`config.mk`:
```
export PLATFORM = asap7
export DESIGN_NAME = mips_multicycle_control
export DESIGN_NICKNAME = d
export VERILOG_FILES = /design/src/rtl/mips_multicycle_control_pkg.sv /design/src/rtl/mips_multicycle_control_alu_decode.sv /design/src/rtl/mips_multicycle_control.sv
export SDC_FILE = /design/constraint.sdc
export NUM_CORES = 1
export LEC_CHECK = 0
export ABC_AREA = 1
export BUFFER_PORTS_ARGS = -buffer_cell BUFx2_ASAP7_75t_R
export CAP_MARGIN = 40
export CORE_ASPECT_RATIO = 0.7
export CORE_MARGIN = 1.5
export CORE_UTILIZATION = 46
export CORNER = WC
export CTS_CLUSTER_SIZE = 10
export DETAILED_ROUTE_END_ITERATION = 10
export HOLD_SLACK_MARGIN = 12.0
export MAX_ROUTING_LAYER = M5
export PLACE_DENSITY_LB_ADDON = 0.2
export SETUP_SLACK_MARGIN = 15.0
export SYNTH_ARGS = -nofsm -noshare
export SYNTH_HDL_FRONTEND = slang
export SYNTH_SLANG_ARGS = --single-unit
```
`constraint.sdc`:
```
# times in ps, capacitances in fF
create_clock -name clock -period 450 [get_ports clock]
set_clock_uncertainty 10 [all_clocks]
set_input_delay 45 -clock clock [delete_from_list [all_inputs] [get_ports clock]]
set_output_delay 45 -clock clock [all_outputs]
set_load 2 [all_outputs]
```
`src/rtl/mips_multicycle_control_pkg.sv`:
```
// Shared constants for the multicycle MIPS control path: opcodes, functs,
// ALU control codes and the 4-bit FSM state encoding.
package mips_multicycle_control_pkg;

  localparam logic [5:0] OP_RTYPE = 6'b000000;
  localparam logic [5:0] OP_J     = 6'b000010;
  localparam logic [5:0] OP_BEQ   = 6'b000100;
  localparam logic [5:0] OP_ADDI  = 6'b001000;
  localparam logic [5:0] OP_LW    = 6'b100011;
  localparam logic [5:0] OP_SW    = 6'b101011;

  localparam logic [5:0] FN_ADD = 6'b100000;
  localparam logic [5:0] FN_SUB = 6'b100010;
  localparam logic [5:0] FN_AND = 6'b100100;
  localparam logic [5:0] FN_OR  = 6'b100101;
  localparam logic [5:0] FN_SLT = 6'b101010;
  localparam logic [5:0] FN_NOR = 6'b100111;

  // {invA, invB, op[2:0]}; shift codes are reserved but not yet decoded
  localparam logic [4:0] ALU_AND = 5'b00000;
  localparam logic [4:0] ALU_OR  = 5'b00001;
  localparam logic [4:0] ALU_ADD = 5'b00010;
  localparam logic [4:0] ALU_SLL = 5'b00100;
  localparam logic [4:0] ALU_SRL = 5'b00101;
  localparam logic [4:0] ALU_SUB = 5'b01010;
  localparam logic [4:0] ALU_SLT = 5'b01011;
  localparam logic [4:0] ALU_NOR = 5'b11000;

  typedef enum logic [3:0] {
    S_FETCH  = 4'd0,
    S_DECODE = 4'd1,
    S_MEMADR = 4'd2,
    S_MEMRD  = 4'd3,
    S_MEMWB  = 4'd4,
    S_MEMWR  = 4'd5,
    S_RTEXE  = 4'd6,
    S_RTWB   = 4'd7,
    S_BEQ    = 4'd8,
    S_ADDIEX = 4'd9,
    S_ADDIWB = 4'd10,
    S_JUMP   = 4'd11
  } state_t;

endpackage

```
`src/rtl/mips_multicycle_control_alu_decode.sv`:
```
// Combinational R-type funct decoder: funct -> ALU control code plus an
// illegal flag for unsupported functs (which decode to AND).
module alu_control_decode
  import mips_multicycle_control_pkg::*;
#(
  parameter int FUNCT_WIDTH = 6,
  parameter int CTRL_WIDTH  = 5
) (
  input  logic [FUNCT_WIDTH-1:0] funct,
  output logic [CTRL_WIDTH-1:0]  ctrl,
  output logic                   illegal
);

  always_comb begin
    ctrl    = ALU_AND;
    illegal = 1'b0;
    case (funct)
      FN_ADD:  ctrl = ALU_ADD;
      FN_SUB:  ctrl = ALU_SUB;
      FN_AND:  ctrl = ALU_AND;
      FN_OR:   ctrl = ALU_OR;
      FN_SLT:  ctrl = ALU_SLT;
      FN_NOR:  ctrl = ALU_NOR;
      default: illegal = 1'b1;
    endcase
  end

endmodule

```
`src/rtl/mips_multicycle_control.sv`:
```
// Multicycle MIPS control FSM: one state per clock, Moore outputs except the
// beq PC write, which follows the datapath zero flag.
module mips_multicycle_control
  import mips_multicycle_control_pkg::*;
#(
  parameter int OPCODE_WIDTH = 6,
  parameter int FUNCT_WIDTH  = 6,
  parameter int CTRL_WIDTH   = 5
) (
  input  logic                    clock,
  input  logic                    reset,
  input  logic [OPCODE_WIDTH-1:0] opcode,
  input  logic [FUNCT_WIDTH-1:0]  funct,
  input  logic                    aluZero,
  output logic [CTRL_WIDTH-1:0]   aluControl,
  output logic                    aluCarryIn,
  output logic                    aluSrcA,
  output logic [1:0]              aluSrcB,
  output logic                    iorD,
  output logic                    memRead,
  output logic                    memWrite,
  output logic                    irWrite,
  output logic                    regDst,
  output logic                    memToReg,
  output logic                    regWrite,
  output logic                    pcWrite,
  output logic [1:0]              pcSource,
  output logic                    illegalOp,
  output logic [3:0]              state
);

  state_t                state_q, state_d;
  logic [CTRL_WIDTH-1:0] alu_ctrl_q, alu_ctrl_d;
  logic [CTRL_WIDTH-1:0] dec_ctrl;
  logic                  dec_illegal;

  alu_control_decode #(
    .FUNCT_WIDTH (FUNCT_WIDTH),
    .CTRL_WIDTH  (CTRL_WIDTH)
  ) u_alu_dec (
    .funct   (funct),
    .ctrl    (dec_ctrl),
    .illegal (dec_illegal)
  );

  always_ff @(posedge clock) begin
    if (reset) begin
      state_q    <= S_FETCH;
      alu_ctrl_q <= ALU_AND;
    end else begin
      state_q    <= state_d;
      alu_ctrl_q <= alu_ctrl_d;
    end
  end

  assign state      = state_q;
  assign aluCarryIn = 1'b0;

  always_comb begin
    state_d    = state_q;
    alu_ctrl_d = alu_ctrl_q;
    aluControl = ALU_AND;
    aluSrcA    = 1'b0;
    aluSrcB    = 2'd0;
    iorD       = 1'b0;
    memRead    = 1'b0;
    memWrite   = 1'b0;
    irWrite    = 1'b0;
    regDst     = 1'b0;
    memToReg   = 1'b0;
    regWrite   = 1'b0;
    pcWrite    = 1'b0;
    pcSource   = 2'd0;
    illegalOp  = 1'b0;
    case (state_q)
      S_FETCH: begin
        memRead    = 1'b1;
        irWrite    = 1'b1;
        aluSrcB    = 2'd1;
        aluControl = ALU_ADD;
        pcWrite    = 1'b1;
        state_d    = S_DECODE;
      end
      S_DECODE: begin
        aluSrcB    = 2'd3;
        aluControl = ALU_ADD;
        case (opcode)
          OP_LW, OP_SW: state_d = S_MEMADR;
          OP_RTYPE:     state_d = S_RTEXE;
          OP_BEQ:       state_d = S_BEQ;
          OP_ADDI:      state_d = S_ADDIEX;
          OP_J:         state_d = S_JUMP;
          default: begin
            illegalOp = 1'b1;
            state_d   = S_FETCH;
          end
        endcase
      end
      S_MEMADR: begin
        aluSrcA    = 1'b1;
        aluSrcB    = 2'd2;
        aluControl = ALU_ADD;
        if (opcode == OP_LW)      state_d = S_MEMRD;
        else if (opcode == OP_SW) state_d = S_MEMWR;
        else                      state_d = S_FETCH;
      end
      S_MEMRD: begin
        memRead = 1'b1;
        iorD    = 1'b1;
        state_d = S_MEMWB;
      end
      S_MEMWB: begin
        regWrite = 1'b1;
        memToReg = 1'b1;
        state_d  = S_FETCH;
      end
      S_MEMWR: begin
        memWrite = 1'b1;
        iorD     = 1'b1;
        state_d  = S_FETCH;
      end
      S_RTEXE: begin
        aluSrcA = 1'b1;
        if (dec_illegal) begin
          illegalOp = 1'b1;
          state_d   = S_FETCH;
        end else begin
          // Capture the code so RTWB is immune to later IR changes
          aluControl = dec_ctrl;
          alu_ctrl_d = dec_ctrl;
          state_d    = S_RTWB;
        end
      end
      S_RTWB: begin
        aluControl = alu_ctrl_q;
        regWrite   = 1'b1;
        regDst     = 1'b1;
        state_d    = S_FETCH;
      end
      S_BEQ: begin
        aluSrcA    = 1'b1;
        aluControl = ALU_SUB;
        pcSource   = 2'd1;
        pcWrite    = aluZero;
        state_d    = S_FETCH;
      end
      S_ADDIEX: begin
        aluSrcA    = 1'b1;
        aluSrcB    = 2'd2;
        aluControl = ALU_ADD;
        state_d    = S_ADDIWB;
      end
      S_ADDIWB: begin
        regWrite = 1'b1;
        state_d  = S_FETCH;
      end
      S_JUMP: begin
        pcSource = 2'd2;
        pcWrite  = 1'b1;
        state_d  = S_FETCH;
      end
      default: state_d = S_FETCH;
    endcase
  end

endmodule

```
`asap7_excerpts/config.mk`:
```
# Some lines of asap7/config.mk
# A value set with ?= is a default, which the design's own settings replace.
export DONT_USE_CELLS          = *x1p*_ASAP7* *xp*_ASAP7*
export DONT_USE_CELLS          += SDF* ICG*
export PLACE_DENSITY ?= 0.60
export MIN_ROUTING_LAYER       ?= M2
export MIN_CLK_ROUTING_LAYER   ?= M4
export MAX_ROUTING_LAYER       ?= M7
```
`asap7_excerpts/tech.lef`:
```
# Some lines of asap7/lef/asap7_tech_1x_201209.lef
LAYER M1
  TYPE ROUTING ;
  DIRECTION VERTICAL ;
  PITCH 0.036 ;
  WIDTH 0.018 ;
END M1
LAYER M2
  TYPE ROUTING ;
  DIRECTION HORIZONTAL ;
  WIDTH 0.018 ;
  PITCH 0.045 0.036 ;
END M2
LAYER M3
  TYPE ROUTING ;
  DIRECTION VERTICAL ;
  PITCH 0.036 ;
  WIDTH 0.018 ;
END M3
LAYER M4
  TYPE ROUTING ;
  DIRECTION HORIZONTAL ;
  PITCH 0.048 ;
  WIDTH 0.024 ;
END M4
LAYER M5
  TYPE ROUTING ;
  DIRECTION VERTICAL ;
  PITCH 0.048 ;
  WIDTH 0.024 ;
END M5
LAYER M6
  TYPE ROUTING ;
  DIRECTION HORIZONTAL ;
  PITCH 0.064 ;
  WIDTH 0.032 ;
END M6
LAYER M7
  TYPE ROUTING ;
  DIRECTION VERTICAL ;
  PITCH 0.064 ;
  WIDTH 0.032 ;
  TYPE ROUTING ;
  DIRECTION VERTICAL ;
END M7
# Some lines of asap7/lef/asap7sc7p5t_28_R_1x_220121a.lef
SITE asap7sc7p5t
  CLASS CORE ;
  SIZE 0.054 BY 0.270 ;
END asap7sc7p5t
```
`asap7_excerpts/setRC.tcl`:
```
# Some lines of asap7/setRC.tcl
# Resistance in kohm and capacitance in fF, per um of wire. Final timing uses extracted values instead.
set_layer_rc -layer M2 -resistance 4.62311E-02 -capacitance 1.84542E-01
set_layer_rc -layer M3 -resistance 3.63251E-02 -capacitance 1.53955E-01
set_layer_rc -layer M4 -resistance 2.03083E-02 -capacitance 1.89434E-01
set_layer_rc -layer M5 -resistance 1.93005E-02 -capacitance 1.71593E-01
set_layer_rc -layer M6 -resistance 1.18619E-02 -capacitance 1.76146E-01
set_layer_rc -layer M7 -resistance 1.25311E-02 -capacitance 1.47030E-01
set_wire_rc -signal -resistance 3.23151E-02 -capacitance 1.73323E-01
set_wire_rc -clock -resistance 5.13971E-02 -capacitance 1.44549E-01
```
`asap7_excerpts/cells.lib`:
```
/* An excerpt, not the whole library; the values are those that the flow read. It holds, for a
   selection of cell families, the type with the most instances after synthesis of the first run. It
   also covers part of the worst setup path after layout of the first run. Delay tables are given
   for some arcs of that path, cut to the rows and columns near its slews and loads. Of an arc's
   conditions, only those that set its delay on the path are kept. The other tables are samples, cut
   to their first index points. Units and nominal conditions, the same in each file, are given once.
   Other cells, attributes and tables are omitted. */
/* asap7/lib/NLDM/asap7sc7p5t_AO_RVT_SS_nldm_211120.lib.gz */
library (asap7sc7p5t_AO_RVT_SS_nldm_211120) {
  delay_model : table_lookup;
  capacitive_load_unit (1,ff);
  leakage_power_unit : "1pW";
  time_unit : "1ps";
  voltage_unit : "1V";
  nom_temperature : 100;
  nom_voltage : 0.63;
  operating_conditions (PVT_0P63V_100C) {
    process : 1;
    temperature : 100;
    voltage : 0.63;
  }
  lu_table_template (delay_template_7x7_x1) {
    variable_1 : input_net_transition;
    variable_2 : total_output_net_capacitance;
  }
  cell (AO32x1_ASAP7_75t_R) {
    area : 0.11664;
    pin (Y) {
      direction : output;
      function : "(A1 * A2 * A3) + (B1 * B2)";
      timing () {
        related_pin : "A1";
        timing_sense : positive_unate;
        timing_type : combinational;
        when : "(A2 * A3 * B1 * !B2)";
        cell_fall (delay_template_7x7_x1) {
          index_1 ("5, 10, 20, 40");
          index_2 ("0.72, 1.44");
          values ( \
            "40.4538, 45.6116", \
            "41.7277, 46.9102", \
            "43.9516, 49.1424", \
            "48.6296, 53.8153" \
          );
        }
      }
    }
    pin (A1) {
      direction : input;
      capacitance : 0.466978;
    }
    pin (A2) {
      direction : input;
      capacitance : 0.382854;
    }
    pin (A3) {
      direction : input;
      capacitance : 0.431154;
    }
    pin (B1) {
      direction : input;
      capacitance : 0.415392;
    }
    pin (B2) {
      direction : input;
      capacitance : 0.373094;
    }
  }
}
/* asap7/lib/NLDM/asap7sc7p5t_INVBUF_RVT_SS_nldm_220122.lib.gz */
library (asap7sc7p5t_INVBUF_RVT_SS_nldm_211120) {
  lu_table_template (delay_template_7x7_x1) {
    variable_1 : input_net_transition;
    variable_2 : total_output_net_capacitance;
  }
  cell (BUFx3_ASAP7_75t_R) {
    area : 0.08748;
    pin (Y) {
      direction : output;
      function : "A";
      timing () {
        related_pin : "A";
        timing_sense : positive_unate;
        timing_type : combinational;
        cell_fall (delay_template_7x7_x1) {
          index_1 ("10, 20, 40, 80");
          index_2 ("1.44, 2.88");
          values ( \
            "26.432, 29.8185", \
            "30.0864, 33.4763", \
            "37.0392, 40.4033", \
            "47.6339, 51.3206" \
          );
        }
      }
    }
    pin (A) {
      direction : input;
      capacitance : 0.587707;
    }
  }
  cell (INVx1_ASAP7_75t_R) {
    area : 0.04374;
    leakage_power () {
      value : 707.158;
    }
    pin (Y) {
      direction : output;
      function : "!A";
    }
    pin (A) {
      direction : input;
      capacitance : 0.578766;
    }
  }
}
/* asap7/lib/NLDM/asap7sc7p5t_SEQ_RVT_SS_nldm_220123.lib */
library (asap7sc7p5t_SEQ_RVT_SS_nldm_220123) {
  lu_table_template (delay_template_7x7) {
    variable_1 : input_net_transition;
    variable_2 : total_output_net_capacitance;
  }
  cell (DFFHQNx2_ASAP7_75t_R) {
    area : 0.30618;
    pin (QN) {
      direction : output;
      function : "IQN";
      timing () {
        related_pin : "CLK";
        timing_sense : non_unate;
        timing_type : rising_edge;
        cell_fall (delay_template_7x7) {
          index_1 ("20, 40");
          index_2 ("5.76, 11.52");
          values ( \
            "117.31, 138.436", \
            "124.205, 145.336" \
          );
        }
      }
    }
    pin (CLK) {
      direction : input;
      capacitance : 0.44817;
    }
    pin (D) {
      direction : input;
      capacitance : 0.52508;
    }
    ff (IQN,IQNN) {
      clocked_on : "CLK";
      next_state : "!D";
    }
  }
}
/* asap7/lib/NLDM/asap7sc7p5t_SIMPLE_RVT_SS_nldm_211120.lib.gz */
library (asap7sc7p5t_SIMPLE_RVT_SS_nldm_211120) {
  lu_table_template (delay_template_7x7_x1) {
    variable_1 : input_net_transition;
    variable_2 : total_output_net_capacitance;
  }
  power_lut_template (power_template_7x7_x1) {
    variable_1 : input_transition_time;
    variable_2 : total_output_net_capacitance;
  }
  cell (NAND2x1_ASAP7_75t_R) {
    area : 0.08748;
    leakage_power () {
      value : 1019.9;
    }
    pin (Y) {
      direction : output;
      function : "(!A) + (!B)";
      internal_power () {
        related_pin : "B";
        rise_power (power_template_7x7_x1) {
          index_1 ("5, 10");
          index_2 ("0.72, 1.44");
          values ( \
            "0.154834, 0.159677", \
            "0.148475, 0.154539" \
          );
        }
      }
    }
    pin (A) {
      direction : input;
      capacitance : 0.924899;
    }
    pin (B) {
      direction : input;
      capacitance : 0.924444;
    }
  }
  cell (NAND2x2_ASAP7_75t_R) {
    area : 0.1458;
    pin (Y) {
      direction : output;
      function : "(!A) + (!B)";
      timing () {
        related_pin : "A";
        timing_sense : negative_unate;
        timing_type : combinational;
        cell_rise (delay_template_7x7_x1) {
          index_1 ("40, 80");
          index_2 ("2.88, 5.76, 11.52");
          values ( \
            "32.4294, 42.0363, 60.6491", \
            "43.7543, 56.1302, 75.4847" \
          );
        }
      }
    }
    pin (A) {
      direction : input;
      capacitance : 1.79122;
    }
    pin (B) {
      direction : input;
      capacitance : 1.91095;
    }
  }
  cell (NOR2x1_ASAP7_75t_R) {
    area : 0.08748;
    leakage_power () {
      value : 1352.53;
    }
    pin (Y) {
      direction : output;
      function : "(!A * !B)";
      internal_power () {
        related_pin : "B";
        rise_power (power_template_7x7_x1) {
          index_1 ("5, 10");
          index_2 ("0.72, 1.44");
          values ( \
            "0.179063, 0.181669", \
            "0.174262, 0.177388" \
          );
        }
      }
    }
    pin (A) {
      direction : input;
      capacitance : 0.940205;
    }
    pin (B) {
      direction : input;
      capacitance : 0.955654;
    }
  }
  cell (NOR2x2_ASAP7_75t_R) {
    area : 0.1458;
    pin (Y) {
      direction : output;
      function : "(!A * !B)";
      timing () {
        related_pin : "B";
        timing_sense : negative_unate;
        timing_type : combinational;
        cell_fall (delay_template_7x7_x1) {
          index_1 ("40, 80");
          index_2 ("2.88, 5.76, 11.52");
          values ( \
            "25.9905, 34.0992, 48.1849", \
            "35.3628, 46.5631, 63.4651" \
          );
        }
      }
    }
    pin (A) {
      direction : input;
      capacitance : 1.81013;
    }
    pin (B) {
      direction : input;
      capacitance : 1.92722;
    }
  }
}
```
* Yosys cells after proc, flatten, opt, wreduce, memory -nomap -nowiden
Cells that the tools add are included.
W data, S select, Z words.
** Word-level totals
- Register bits after elaboration :: 9
- Bits in latches :: 0
- Bits in writable memories :: 0
- Bits in read-only memories :: 0
- Input port bits :: 15
- Output and inout bits :: 24
- Word-level logic and storage cells :: 59
- Memories kept :: 0
** Cells by class
- Add/sub/neg operators :: 0
- $mul :: 0
- Div/mod/pow operators :: 0
- Order comparisons :: 0
- Eq/ne operators :: 22
- Shifts and indexed selects :: 0
- Mux-type cells :: 22
- Bitwise gates (word level) :: 0
- Reduce and logical (&&, ||, !) cells :: 13
** Operators with widths (number)
- $eq A6 B6 Y1 const B :: 8
- $pmux W5 S5 :: 1
- $pmux W4 S6 :: 1
- $pmux W4 S5 :: 1
- $pmux W5 S4 :: 1
- $eq A4 B3 Y1 const B :: 4
- $eq A4 B4 Y1 const B :: 4
- $reduce_or A6 Y1 :: 2
- $mux W1 :: 10
- $reduce_or A2 Y1 :: 5
- $mux W3 :: 3
- $eq A4 B2 Y1 const B :: 2
- $reduce_or A4 Y1 :: 2
- $eq A6 B2 Y1 const B :: 1
- $eq A6 B3 Y1 const B :: 1
- $eq A6 B4 Y1 const B :: 1
- $logic_not A6 Y1 :: 1
- $pmux W2 S3 :: 1
- $mux W5 :: 1
- $eq A4 B1 Y1 const B :: 1
- $logic_not A4 Y1 :: 1
- $pmux W1 S2 :: 2
- $pmux W2 S2 :: 1
- $reduce_or A3 Y1 :: 1
- $reduce_and A2 Y1 :: 1

* Longest topological paths before layout
Gate-level depths: netlist of the first run.
- Depth after elaboration :: 4
- Depth in mapped cells :: 8
- Depth with buffers taken out :: 8

* Hierarchy
A second synthesis of the first run with hierarchy kept.
** Second synthesis, totals
- Cells, all modules :: 159
- Area, all modules :: 16.650 um2
** Modules (own cells, without submodules)
- mips_multicycle_control :: instances 1, cells an instance 132, area an instance 13.589 um2, sequential area each 2.624 um2
- alu_control_decode :: instances 1, cells an instance 27, area an instance 3.062 um2, sequential area each 0.000 um2

* Worst setup path before layout of the first run
OpenSTA, ideal clock, no wires.
- Kind :: register -> output
- Start point :: register state_q[1] (netlist: state[1])
- End point :: output port illegalOp
- Data arrival time :: 300.9 ps
- Slack :: 94.1 ps
- Stages on the path, launching flop included :: 7
- Path buffers :: 0
- Path through :: DFFHQNx1 INVx6 NAND2x2 NOR2x2 INVx4 OR3x1 NAND2x1
** On the way
- Longest elaborated chain between the ends :: 2
** RTL lines
- start: declaration :: line mips_multicycle_control.sv:32 : state_t state_q, state_d;
- start signal: assignment :: line mips_multicycle_control.sv:51 : state_q <= state_d;
- $eq A4 B3 Y1 or $eq A4 B1 Y1 (tied branches) :: line mips_multicycle_control.sv:75 : case (state_q)
- $pmux W1 S2 (*) :: line mips_multicycle_control.sv:75
- end: declaration :: line mips_multicycle_control.sv:28 : output logic illegalOp,
Mark *: on every way between the ends. The rest lies on a longest branch, timed or not.

* Worst setup path in the final report of the first run
- Start point :: register state_q[0] (netlist: state[0])
- End point :: output port aluControl[4]
** On the way
- Longest elaborated chain between the ends :: 3
** RTL lines
- $eq A4 B2 Y1, or another cell as far along :: line mips_multicycle_control.sv:75
- $reduce_or A4 Y1 (no line)
- $pmux W5 S4 (*) :: line mips_multicycle_control.sv:75
- end: declaration :: line mips_multicycle_control.sv:15 : output logic [CTRL_WIDTH-1:0] aluControl,
Marked as above.

* Cells and area after synthesis of the first run, for the excerpt's cell types
** Cells by type
- NAND2x1 :: number 23, total area 2.012 um2
- NOR2x1 :: number 20, total area 1.750 um2
- INVx1 :: number 20, total area 0.875 um2
- NAND2x2 :: number 3, total area 0.437 um2
- NOR2x2 :: number 3, total area 0.437 um2
- BUFx3 :: number 2, total area 0.175 um2
- AO32x1 :: number 1, total area 0.117 um2
- types not in the excerpt (21) :: number 69, total area 8.821 um2
- total :: number 141, total area 14.624 um2

* Worst setup path after layout of the first run, arc by arc
With extracted wires. A load is pins plus wire; the timer also models wire resistance, so a delay can differ from the table's value at that load.
** Start of the path
- Kind :: register -> output
- Clock arrival at the launching flip-flop :: 55.6 ps
** Arcs
- DFFHQNx2 :: arc CLK to QN, transitions rise to fall, wire delay to the input 0.0 ps, slew at the input 25.6 ps, load capacitance 8.14 fF, cell delay 127.4 ps
- NAND2x2 :: arc A to Y, transitions fall to rise, wire delay to the input 1.1 ps, slew at the input 79.1 ps, load capacitance 4.53 fF, cell delay 50.5 ps
- NOR2x2 :: arc B to Y, transitions rise to fall, wire delay to the input 0.3 ps, slew at the input 57.6 ps, load capacitance 5.44 fF, cell delay 38.1 ps
- BUFx3 :: arc A to Y, transitions fall to fall, wire delay to the input 0.9 ps, slew at the input 42.0 ps, load capacitance 1.38 fF, cell delay 37.4 ps
- AO32x1 :: arc A1 to Y, transitions fall to fall, wire delay to the input 0.2 ps, slew at the input 13.0 ps, load capacitance 0.67 fF, cell delay 42.1 ps
- BUFx3 :: arc A to Y, transitions fall to fall, wire delay to the input 0.1 ps, slew at the input 17.8 ps, load capacitance 2.14 fF, cell delay 30.9 ps
** At the end point
- Data arrival time :: 384.6 ps
- Required time :: 395.0 ps
- Slack :: 10.4 ps

==> impl_metrics.csv, run 1 <==
group,metric,value,unit
timing,setup_viol,0,
place,place_area,17.7,um^2
hold_path,holdCritPathClass,"input pin to flop",
setup_path,r2r-start,"state[0]",
layout,num_antenna_cells,0,
setup_path,path_buf_inv,2,
clock_network,htreeDepth,1,
synthesis,synth_cell_types,28,
setup_path,r2r_cells,6,
global_routing,grt_pass1_wl,543,um
synthesis,ys_warn_count,1,
setup_path,critical_path.top_delay_family,"flip-flops",
layout,area.growth.synth_to_final,35.1,%
floorplan,die_area,75.2,um^2
setup_path,path_common_cell,"BUFx3",
synthesis,seq_area_frac_synth,0.160,
outcome,status,"finished, final reports clean",
floorplan,initial_utilization,0.476,
detailed_routing,drtIter0Drc,12,
floorplan,die_w,9.74,um
power_and_ir_drop,p_leak,285,nW
detailed_routing,drc_errors,0,
synthesis,synth-seq-cells,8,
floorplan,num_rows,17,
synthesis,ys_dominant_reg_cell,"DFFHQNx1",
setup_path,startpoint_type,"flop",
layout,fin_nets,209,
setup_path,rr_endpoint,"alu_ctrl_q[1]",
timing,min_period,440,ps
floorplan,pin_count,39,
setup_path,arrival,385,ps
layout,drive_gt1_frac,0.438,
layout,design_area,19.8,um^2
setup_path,slowest_stage,"DFFHQNx2",
synthesis,yosysTopAreaCell,"DFFHQNx1",
hold_path,hp-start,"opcode[3]",
clock_network,cts_root_buf,"BUFx2",
floorplan,core,30.7,um^2
timing,worstMarginPinSlew,100,ps
clock_network,cts_buffers,3,
layout,num-fill-cells,173,
setup_path,slowest_delay,127,ps
timing,period_share,0.977,
timing,clock.fmax,2270,MHz
global_routing,grt_max_degree,7,
detailed_routing,drt-pass1-iter-count,2,
clock_network,cts_buffer_depth,2,
detailed_routing,postRouteAntennaNets,0,
timing,slew_headroom,0.687,
synthesis,synth_cells,141,
global_routing,grt_usage,0.0721,
synthesis,syn_area_per_cell,0.104,um^2
synthesis,syn_area,14.6,um^2
power_and_ir_drop,power_density,2280,mW/mm^2
detailed_routing,vias_per_cell,5.78,
global_routing,grt_pass1_vias,1235,
setup_path,worstSetupPathType,"flop to output port",
setup_path,rrSetupSlack,84,ps
timing,rsz0062_at_grt,"true",
detailed_routing,wl_per_cell,1.52,um
clock_network,cts.reportedPaths.clkPinSlew,26,ps
floorplan,die_h,7.72,um
setup_path,endpoint_kind,"output port",
power_and_ir_drop,power.total,0.0450,mW
hold_path,holdPathEnd,"state[1]",
synthesis,synth_area_leaders,"DFFHQNx1 16%, NAND2x1 14%, NOR2x1 12%",
clock_network,clk-insertion-delay-late,56,ps
power_and_ir_drop,ir_worst_vdd,0.000607,V
setup_path,cp.required,395,ps
timing,hold_ws,27.5,ps
synthesis,postSynth.asyncResetShare,0,
synthesis,post-synth-top-area-fraction,0.160,
hold_path,min_path_cells,4,
run,max_cap_viol_count,0,
setup_path,path_cells,"NAND2x2, NOR2x2, BUFx3, AO32x1, BUFx3",
clock_network,clkSinkCount,8,
setup_path,cp_max_fo,5,
timing,final_max_slew_viol_count,0,
place,gp_congestion,0.564,
global_routing,overflow,0,
place,port_buffers,36,
place,hpwl,280,um
clock_network,cts_tree,"built",
detailed_routing,vias,1307,
detailed_routing,wirelength,343,um
timing,finalHoldViolCount,0,
==> cell usage in the layout, fill, tap and decap left out, types with 4 or more instances in the layout <==
master and n:
AO21x1 5, NAND2x1 21, OAI21x1 7, NOR2x2 4, OR3x1 4, BUFx2 49, INVx2 4, BUFx3 5
NAND2x2 5, DFFHQNx1 6, AND3x1 5, INVx1 19, AOI21x1 11, NAND3x1 4, NOR2x1 19
==> through the flow <==
step / setup TNS [ps] / util / setup WS, ps / instances
2_1_floorplan: 0 / - / 94.1 / 142
3_3_place_gp: 0 / 0.575 / 50.3 / 206
3_5_place_dp: 0 / 0.575 / 44.2 / 206
4_1_cts: 0 / 0.624 / 13.4 / 221
5_1_grt: -2.22 / 0.643 / -2.22 / 226
6_report: 0 / 0.643 / 10.4 / 226
==> area by class of cell <==
class | instances | area (um^2) | share of cell area
Clock buffer | 3 | 0.219 | 0.0111
Inverter | 27 | 1.50 | 0.0760
Multi-Input combinational cell | 98 | 10.4 | 0.526
Sequential cell | 8 | 2.36 | 0.120
Tap cell | 34 | 0.991 | 0.0502
Tie cell | 2 | 0.0875 | 0.00443
Timing Repair Buffer | 54 | 4.20 | 0.213
==> cells in the mapped netlist, drive strengths merged (2+ instances only) <==
master  number
AOI21       11
DFFHQN       8
NAND3        4
AO21         6
NOR2        23
OAI21        7
OR3          4
AND3         8
NOR3         2
BUF          7
NAND2       26
AND2         2
INV         27
==> per-layer routing <==
metal / wire length [um] / up-vias / global-route usage
M2: 144 / 655 / 0.125
M5: 19 / 0 / 0.0150
M4: 34 / 19 / 0.0274
M3: 144 / 93 / 0.102
M1: - / 540 / -
M7: 0 / - / -
M6: 0 / 0 / -
==> worst max path at each step <==
| stage | depth (start not counted) | slack, ps | endpoint | startpoint |
|---|---|---|---|---|
| after floorplan | 6 | 94 | illegalOp | state[1] |
| after global placement | 8 | 50 | illegalOp | state[0] |
| after detailed placement | 8 | 44 | illegalOp | state[0] |
| after CTS | 7 | 13 | illegalOp | state[1] |
| after global routing | 5 | -2 | aluControl[4] | state[0] |
| final | 5 | 10 | aluControl[4] | state[0] |
==> where the power goes <==
| group | leakage, nW | internal [mW] | switching, mW |
|---|---|---|---|
| clock network | 2.83 | 0.00531 | 0.00586 |
| logic | 261 | 0.00654 | 0.00934 |
| registers | 21.6 | 0.0170 | 0.000731 |
| total | 285 | 0.0288 | 0.0159 |
==> registers in the layout, summed over array words and instances, names as in the netlist <==
register    cells
state           4
alu_ctrl_q      4
==> kinds of logic (layout without fill, tap and decap cells) <==
group	Yosys count	count (layout)	synth area share
simple gates	70	70	0.473
other cells	1	2	0.00299
compound gates	28	28	0.216
flops	8	8	0.160
buf+inv	34	84	0.149
==> worst register-to-register path: stages (launching register included) <==
cell      delay, ps
DFFHQNx2        127
NAND2x2          52
NOR2x2           38
BUFx2            40
OAI21x1          29
NAND2x1          27
AOI21x1          21
==> what timing repair did <==
action / in CTS / in global routing
hold endpoints to repair: 4 / 0
endpoints found under the setup margin: 7 / 10
hold buffers: 1 / 0
setup buffers: 11 / 5
gates cloned: 0 / 0
pin swaps: 3 / 2
resized for setup: 9 / 5
(Power assumes the default switching activity.)
==> run 2: changes to the inputs <==
- ABC_AREA: 1 -> 0
==> impl_metrics.csv, run 2 <==
group,metric,value,unit
clock_network,cts.reportedPaths.clkPinSlew,27,ps
global_routing,m2_usage,0.138,
place,hpwl,273,um
floorplan,pin_count,39,
floorplan,die_h,7.36,um
power_and_ir_drop,power.total,0.0433,mW
layout,area.growth.synth_to_final,32.9,%
synthesis,synth.most_common_cell,"AND3x1",
power_and_ir_drop,switching_share,0.307,
global_routing,grt_busiest_layer,"M2",
detailed_routing,vias,1273,
detailed_routing,postRouteAntennaNets,0,
power_and_ir_drop,ir_worst_vdd,0.000830,V
synthesis,syn_area_per_cell,0.103,um^2
setup_path,critical_path.top_delay_family,"simple AND/OR/NAND/NOR gates",
floorplan,core,25.2,um^2
synthesis,synth_area_leaders,"DFFHQNx1 19%, AND3x1 10%, OA21x2 9.8%",
setup_path,slowest_stage,"DFFHQNx1",
power_and_ir_drop,p_clk_frac,0.252,
setup_path,path_cells,"INVx4, AND4x2, AND3x4, OA21x2, OR2x2, BUFx2",
layout,design_area,16.6,um^2
global_routing,grt_use_m4,0.0225,
setup_path,r2r-start,"state[1]",
clock_network,cts_tree,"built",
power_and_ir_drop,p_leak,253,nW
synthesis,seq_area_frac_synth,0.186,
detailed_routing,drc_errors,0,
synthesis,synth_cell_types,24,
floorplan,die_w,9.23,um
hold_path,hp-start,"reset",
place,pre_cts_slack,52.3,ps
synthesis,postSynth.asyncResetShare,0,
clock_network,cts_buffers,3,
timing,min_period,431,ps
synthesis,post-synth-top-area-fraction,0.186,
power_and_ir_drop,power_density,2610,mW/mm^2
timing,clock.fmax,2320,MHz
clock_network,htreeDepth,1,
run,max_cap_viol_count,0,
setup_path,cp-startpoint,"state[1]",
synthesis,synth_cells,122,
global_routing,grt_usage,0.0772,
timing,period_share,0.957,
global_routing,grt_max_degree,13,
clock_network,cts_buffer_depth,2,
floorplan,initial_utilization,0.497,
detailed_routing,m4_length,35,um
setup_path,cp_max_fo,4,
hold_path,holdCritPathClass,"input pin to flop",
detailed_routing,drt-pass1-iter-count,3,
synthesis,ys_dominant_reg_cell,"DFFHQNx1",
global_routing,grt_pass1_wl,523,um
detailed_routing,wirelength,337,um
synthesis,ys_top_cells_by_count,"15 x AND3x1, 13 x INVx1, 12 x AO21x1, 12 x OA21x2, 11 x BUFx2",
place,place_area,15.4,um^2
layout,drive_gt1_frac,0.558,
detailed_routing,m2_length,140,um
layout,final_util,0.661,
layout,num_antenna_cells,0,
detailed_routing,drtIter0Drc,26,
clock_network,clk-insertion-delay-late,56,ps
clock_network,cts_root_buf,"BUFx2",
layout,fin_nets,180,
power_and_ir_drop,comb_power_share,0.353,
synthesis,synth-seq-cells,8,
floorplan,die_area,68.0,um^2
power_and_ir_drop,p_sw,0.0133,mW
global_routing,use_m3,0.111,
timing,fin_tns_setup,0,ps
timing,setup_viol,0,
layout,final_common_cell,"BUFx2",
setup_path,arrival,376,ps
floorplan,num_rows,15,
timing,final_max_slew_viol_count,0,
place,port_buffers,36,
timing,worstMarginPinSlew,63.3,ps
place,gp_congestion,0.508,
synthesis,ys_warn_count,1,
detailed_routing,vias_per_cell,6.60,
setup_path,worstSetupPathType,"flop to output port",
synthesis,syn_area,12.5,um^2
setup_path,endpoint_kind,"output port",
setup_path,path_buf_inv,2,
power_and_ir_drop,seqPwrFrac,0.395,
setup_path,startpoint_type,"flop",
detailed_routing,wl_m3,141,um
setup_path,cp.required,395,ps
timing,fin_ws,19.3,ps
global_routing,overflow,0,
timing,finalHoldViolCount,0,
layout,final_cell_mix,"50 x BUFx2, 13 x AND3x1, 12 x INVx1, 12 x AO21x1, 12 x OA21x2",
outcome,status,"finished, final reports clean",
power_and_ir_drop,internal-power,0.0298,mW
global_routing,grt_pass1_vias,1128,
synthesis,yosysTopAreaCell,"DFFHQNx1",
timing,slew_headroom,0.802,
clock_network,clkSinkCount,8,
detailed_routing,wl_per_cell,1.75,um
timing,rsz0062_at_grt,"true",
setup_path,slowest_delay,100,ps
## run 2: changes by cell type after synthesis, sizes merged, moves of 6 or more
cell | previous run | this run
AND3 | 8 | 15
AND4 | 0 | 6
AOI21 | 11 | 4
AO21 | 6 | 12
NAND2 | 26 | 3
OA21 | 0 | 12
BUF | 7 | 14
OAI21 | 7 | 0
NOR2 | 23 | 5
INV | 27 | 17
AND2 | 2 | 10
## run 2: per-stage QoR
| stage | hold slack (ps) | instances |
|---|---|---|
| 6_report | 16.5 | 193 |
| 5_1_grt | 16.6 | 193 |
| 4_1_cts | 15.8 | 192 |
| 3_5_place_dp | 54.8 | 182 |
| 3_3_place_gp | 53.5 | 182 |
| 2_1_floorplan | 26.3 | 123 |
## run 2: power groups by stage
stage	registers (mW)	logic [mW]	clock network, mW
after floorplan	0.0177	0.00962	0
after detailed placement	0.0177	0.0142	0
final	0.0171	0.0153	0.0109
after global routing	0.0171	0.0160	0.0116
after CTS	0.0171	0.0148	0.0110
after global placement	0.0177	0.0140	0
## run 2: path summary, 6_finish.rpt
path | endpoint | slack [ps] | cells past startpoint
min reg2reg | alu_ctrl_q[4] | 95 | 2
max | aluControl[3] | 19 | 6
max reg2reg | state[2] | 112 | 6
min | alu_ctrl_q[4] | 16 | 3
## run 2: area by class of cell
class,count,area (um^2)
fillers,148,8.53
multi-input cells,82,8.49
repair buffers,51,3.78
flip-flops and latches,8,2.33
well taps,30,0.875
inverters,17,0.846
clock buffers,3,0.219
tie cells,2,0.0875
## run 2: metal layers
| metal | share of wire | up-vias |
|---|---|---|
| M3 | 0.42 | 115 |
| M2 | 0.42 | 638 |
| M5 | 0.056 | 0 |
| M1 | - | 497 |
| M6 | 0 | 0 |
| M7 | 0 | - |
| M4 | 0.10 | 23 |
## run 2: what timing repair did
action	in CTS	in global routing
setup endpoints to repair	5	4
hold buffers	1	0
hold endpoints to repair	1	0
setup buffers	6	1
gates resized for setup	5	7
## run 2: cells by family (layout without fill, tap and decap cells)
group / count (synthesis) / after routing / synth area share
compound gates: 38 / 38 / 0.319
xor+xnor: 2 / 2 / 0.0268
buf+inv: 31 / 71 / 0.161
flops: 8 / 8 / 0.186
other cells: 1 / 2 / 0.00350
simple gates: 42 / 42 / 0.303
## run 2: tightest hold or removal path, stage by stage
cell and delay [ps]:
BUFx2 19, BUFx2 25, AOI21x1 12
==> run 3: changes to the inputs <==
- CORE_UTILIZATION: 46 -> 30
- CTS_CLUSTER_DIAMETER: unset -> 5
- REMOVE_ABC_BUFFERS: unset -> 1
==> impl_metrics.csv, run 3 (synthesis gave the netlist of run 2 again) <==
group,metric,value,unit
outcome,status,"finished, final reports clean",
global_routing,grt_pass1_wl,519,um
layout,fin_nets,185,
detailed_routing,drt-pass1-iter-count,3,
setup_path,cp.required,395,ps
power_and_ir_drop,power_density,2560,mW/mm^2
global_routing,grt_max_degree,13,
place,gp_congestion,0.568,
detailed_routing,vias_per_cell,5.88,
hold_path,holdCritPathClass,"input pin to flop",
setup_path,arrival,372,ps
setup_path,worstSetupPathType,"flop to output port",
layout,final_cell_mix,"53 x BUFx2, 12 x AND3x1, 12 x INVx1, 12 x AO21x1, 12 x OA21x2",
clock_network,clkSinkCount,8,
clock_network,cts_root_buf,"BUFx2",
clock_network,cts_buffers,3,
hold_path,min_path_cells,3,
detailed_routing,drc_errors,0,
timing,min_period,427,ps
timing,period_share,0.950,
floorplan,core,39.3,um^2
setup_path,startpoint_type,"flop",
timing,fin_tns_setup,0,ps
clock_network,cts_buffer_depth,2,
place,port_buffers,36,
floorplan,pin_count,39,
place,hpwl,280,um
timing,clock.fmax,2340,MHz
run,max_cap_viol_count,0,
timing,finalHoldViolCount,0,
detailed_routing,wl_per_cell,1.71,um
clock_network,clk-insertion-delay-late,57,ps
setup_path,cp_max_fo,3,
setup_path,r2r_cells,6,
global_routing,overflow,0,
floorplan,initial_utilization,0.318,
floorplan,die_area,90.1,um^2
timing,fin_ws,22.6,ps
global_routing,grt_usage,0.0604,
timing,setup_viol,0,
power_and_ir_drop,p_leak,267,nW
global_routing,grt_pass1_vias,1131,
timing,final_max_slew_viol_count,0,
setup_path,endpoint_kind,"output port",
layout,final_common_cell,"BUFx2",
detailed_routing,drtIter0Drc,43,
layout,drive_gt1_frac,0.577,
timing,worstMarginPinSlew,65.1,ps
detailed_routing,vias,1212,
clock_network,cts_tree,"built",
clock_network,htreeDepth,1,
clock_network,cts.reportedPaths.clkPinSlew,24,ps
detailed_routing,wirelength,353,um
timing,rsz0062_at_grt,"true",
power_and_ir_drop,ir_worst_vdd,0.000807,V
place,pre_cts_slack,50.4,ps
floorplan,die_w,10.7,um
detailed_routing,postRouteAntennaNets,0,
floorplan,num_rows,19,
timing,slew_headroom,0.797,
floorplan,die_h,8.40,um
layout,area.growth.synth_to_final,38.5,%
layout,num_antenna_cells,0,
run 3: cell type report:
class,instances,area [um^2]
fill,237,22.0
multi-input combinational,82,8.50
timing repair buffer,56,4.23
sequential,8,2.33
tap,38,1.11
inverter,17,0.846
clock buffer,3,0.219
tie,2,0.0875
run 3: worst paths after layout:
| check | to | start | slack (ps) |
|---|---|---|---|
| hold / removal | alu_ctrl_q[4] | reset | 14 |
| setup reg to reg | state[0] | state[1] | 108 |
| hold reg to reg | alu_ctrl_q[4] | alu_ctrl_q[4] | 88 |
| setup / recovery | aluControl[1] | state[1] | 23 |
run 3: critical path, stage by stage, from the launching register on:
cell and delay, ps:
DFFHQNx1 97, INVx4 19, AND4x2 61, BUFx3 32, AND4x1 46, AO221x1 33
BUFx3 29
run 3: where the power goes:
part / internal [mW] / switching [mW]
clock network: 0.00531 / 0.00601
registers: 0.0169 / 0.000219
logic: 0.00808 / 0.00762
total: 0.0303 / 0.0138
run 3: metal layers:
metal	vias up	track usage	wire length [um]
M3	76	0.0761	142
M4	24	0.0245	34
M6	0	-	0
M2	604	0.111	157
M5	0	0.0159	18
M7	-	-	0
M1	508	-	-
run 3: timing repair:
item,in CTS,in global routing
endpoints found under the setup margin,5,4
hold endpoints to repair,1,0
pin swaps,0,2
hold buffers,1,0
gates resized for setup,6,9
setup buffers,3,10
run 3: stage by stage:
step | total power [mW] | hold WS [ps] | utilization | instances | area, um^2
after floorplan | 0.0263 | 26.3 | - | 109 | 11.4
after global placement | 0.0317 | 54.5 | 0.395 | 189 | 15.5
after detailed placement | 0.0318 | 55.0 | 0.395 | 189 | 15.5
after CTS | 0.0432 | 14.2 | 0.413 | 196 | 16.2
after global routing | 0.0458 | 12.7 | 0.440 | 206 | 17.3
final | 0.0444 | 14.2 | 0.440 | 206 | 17.3
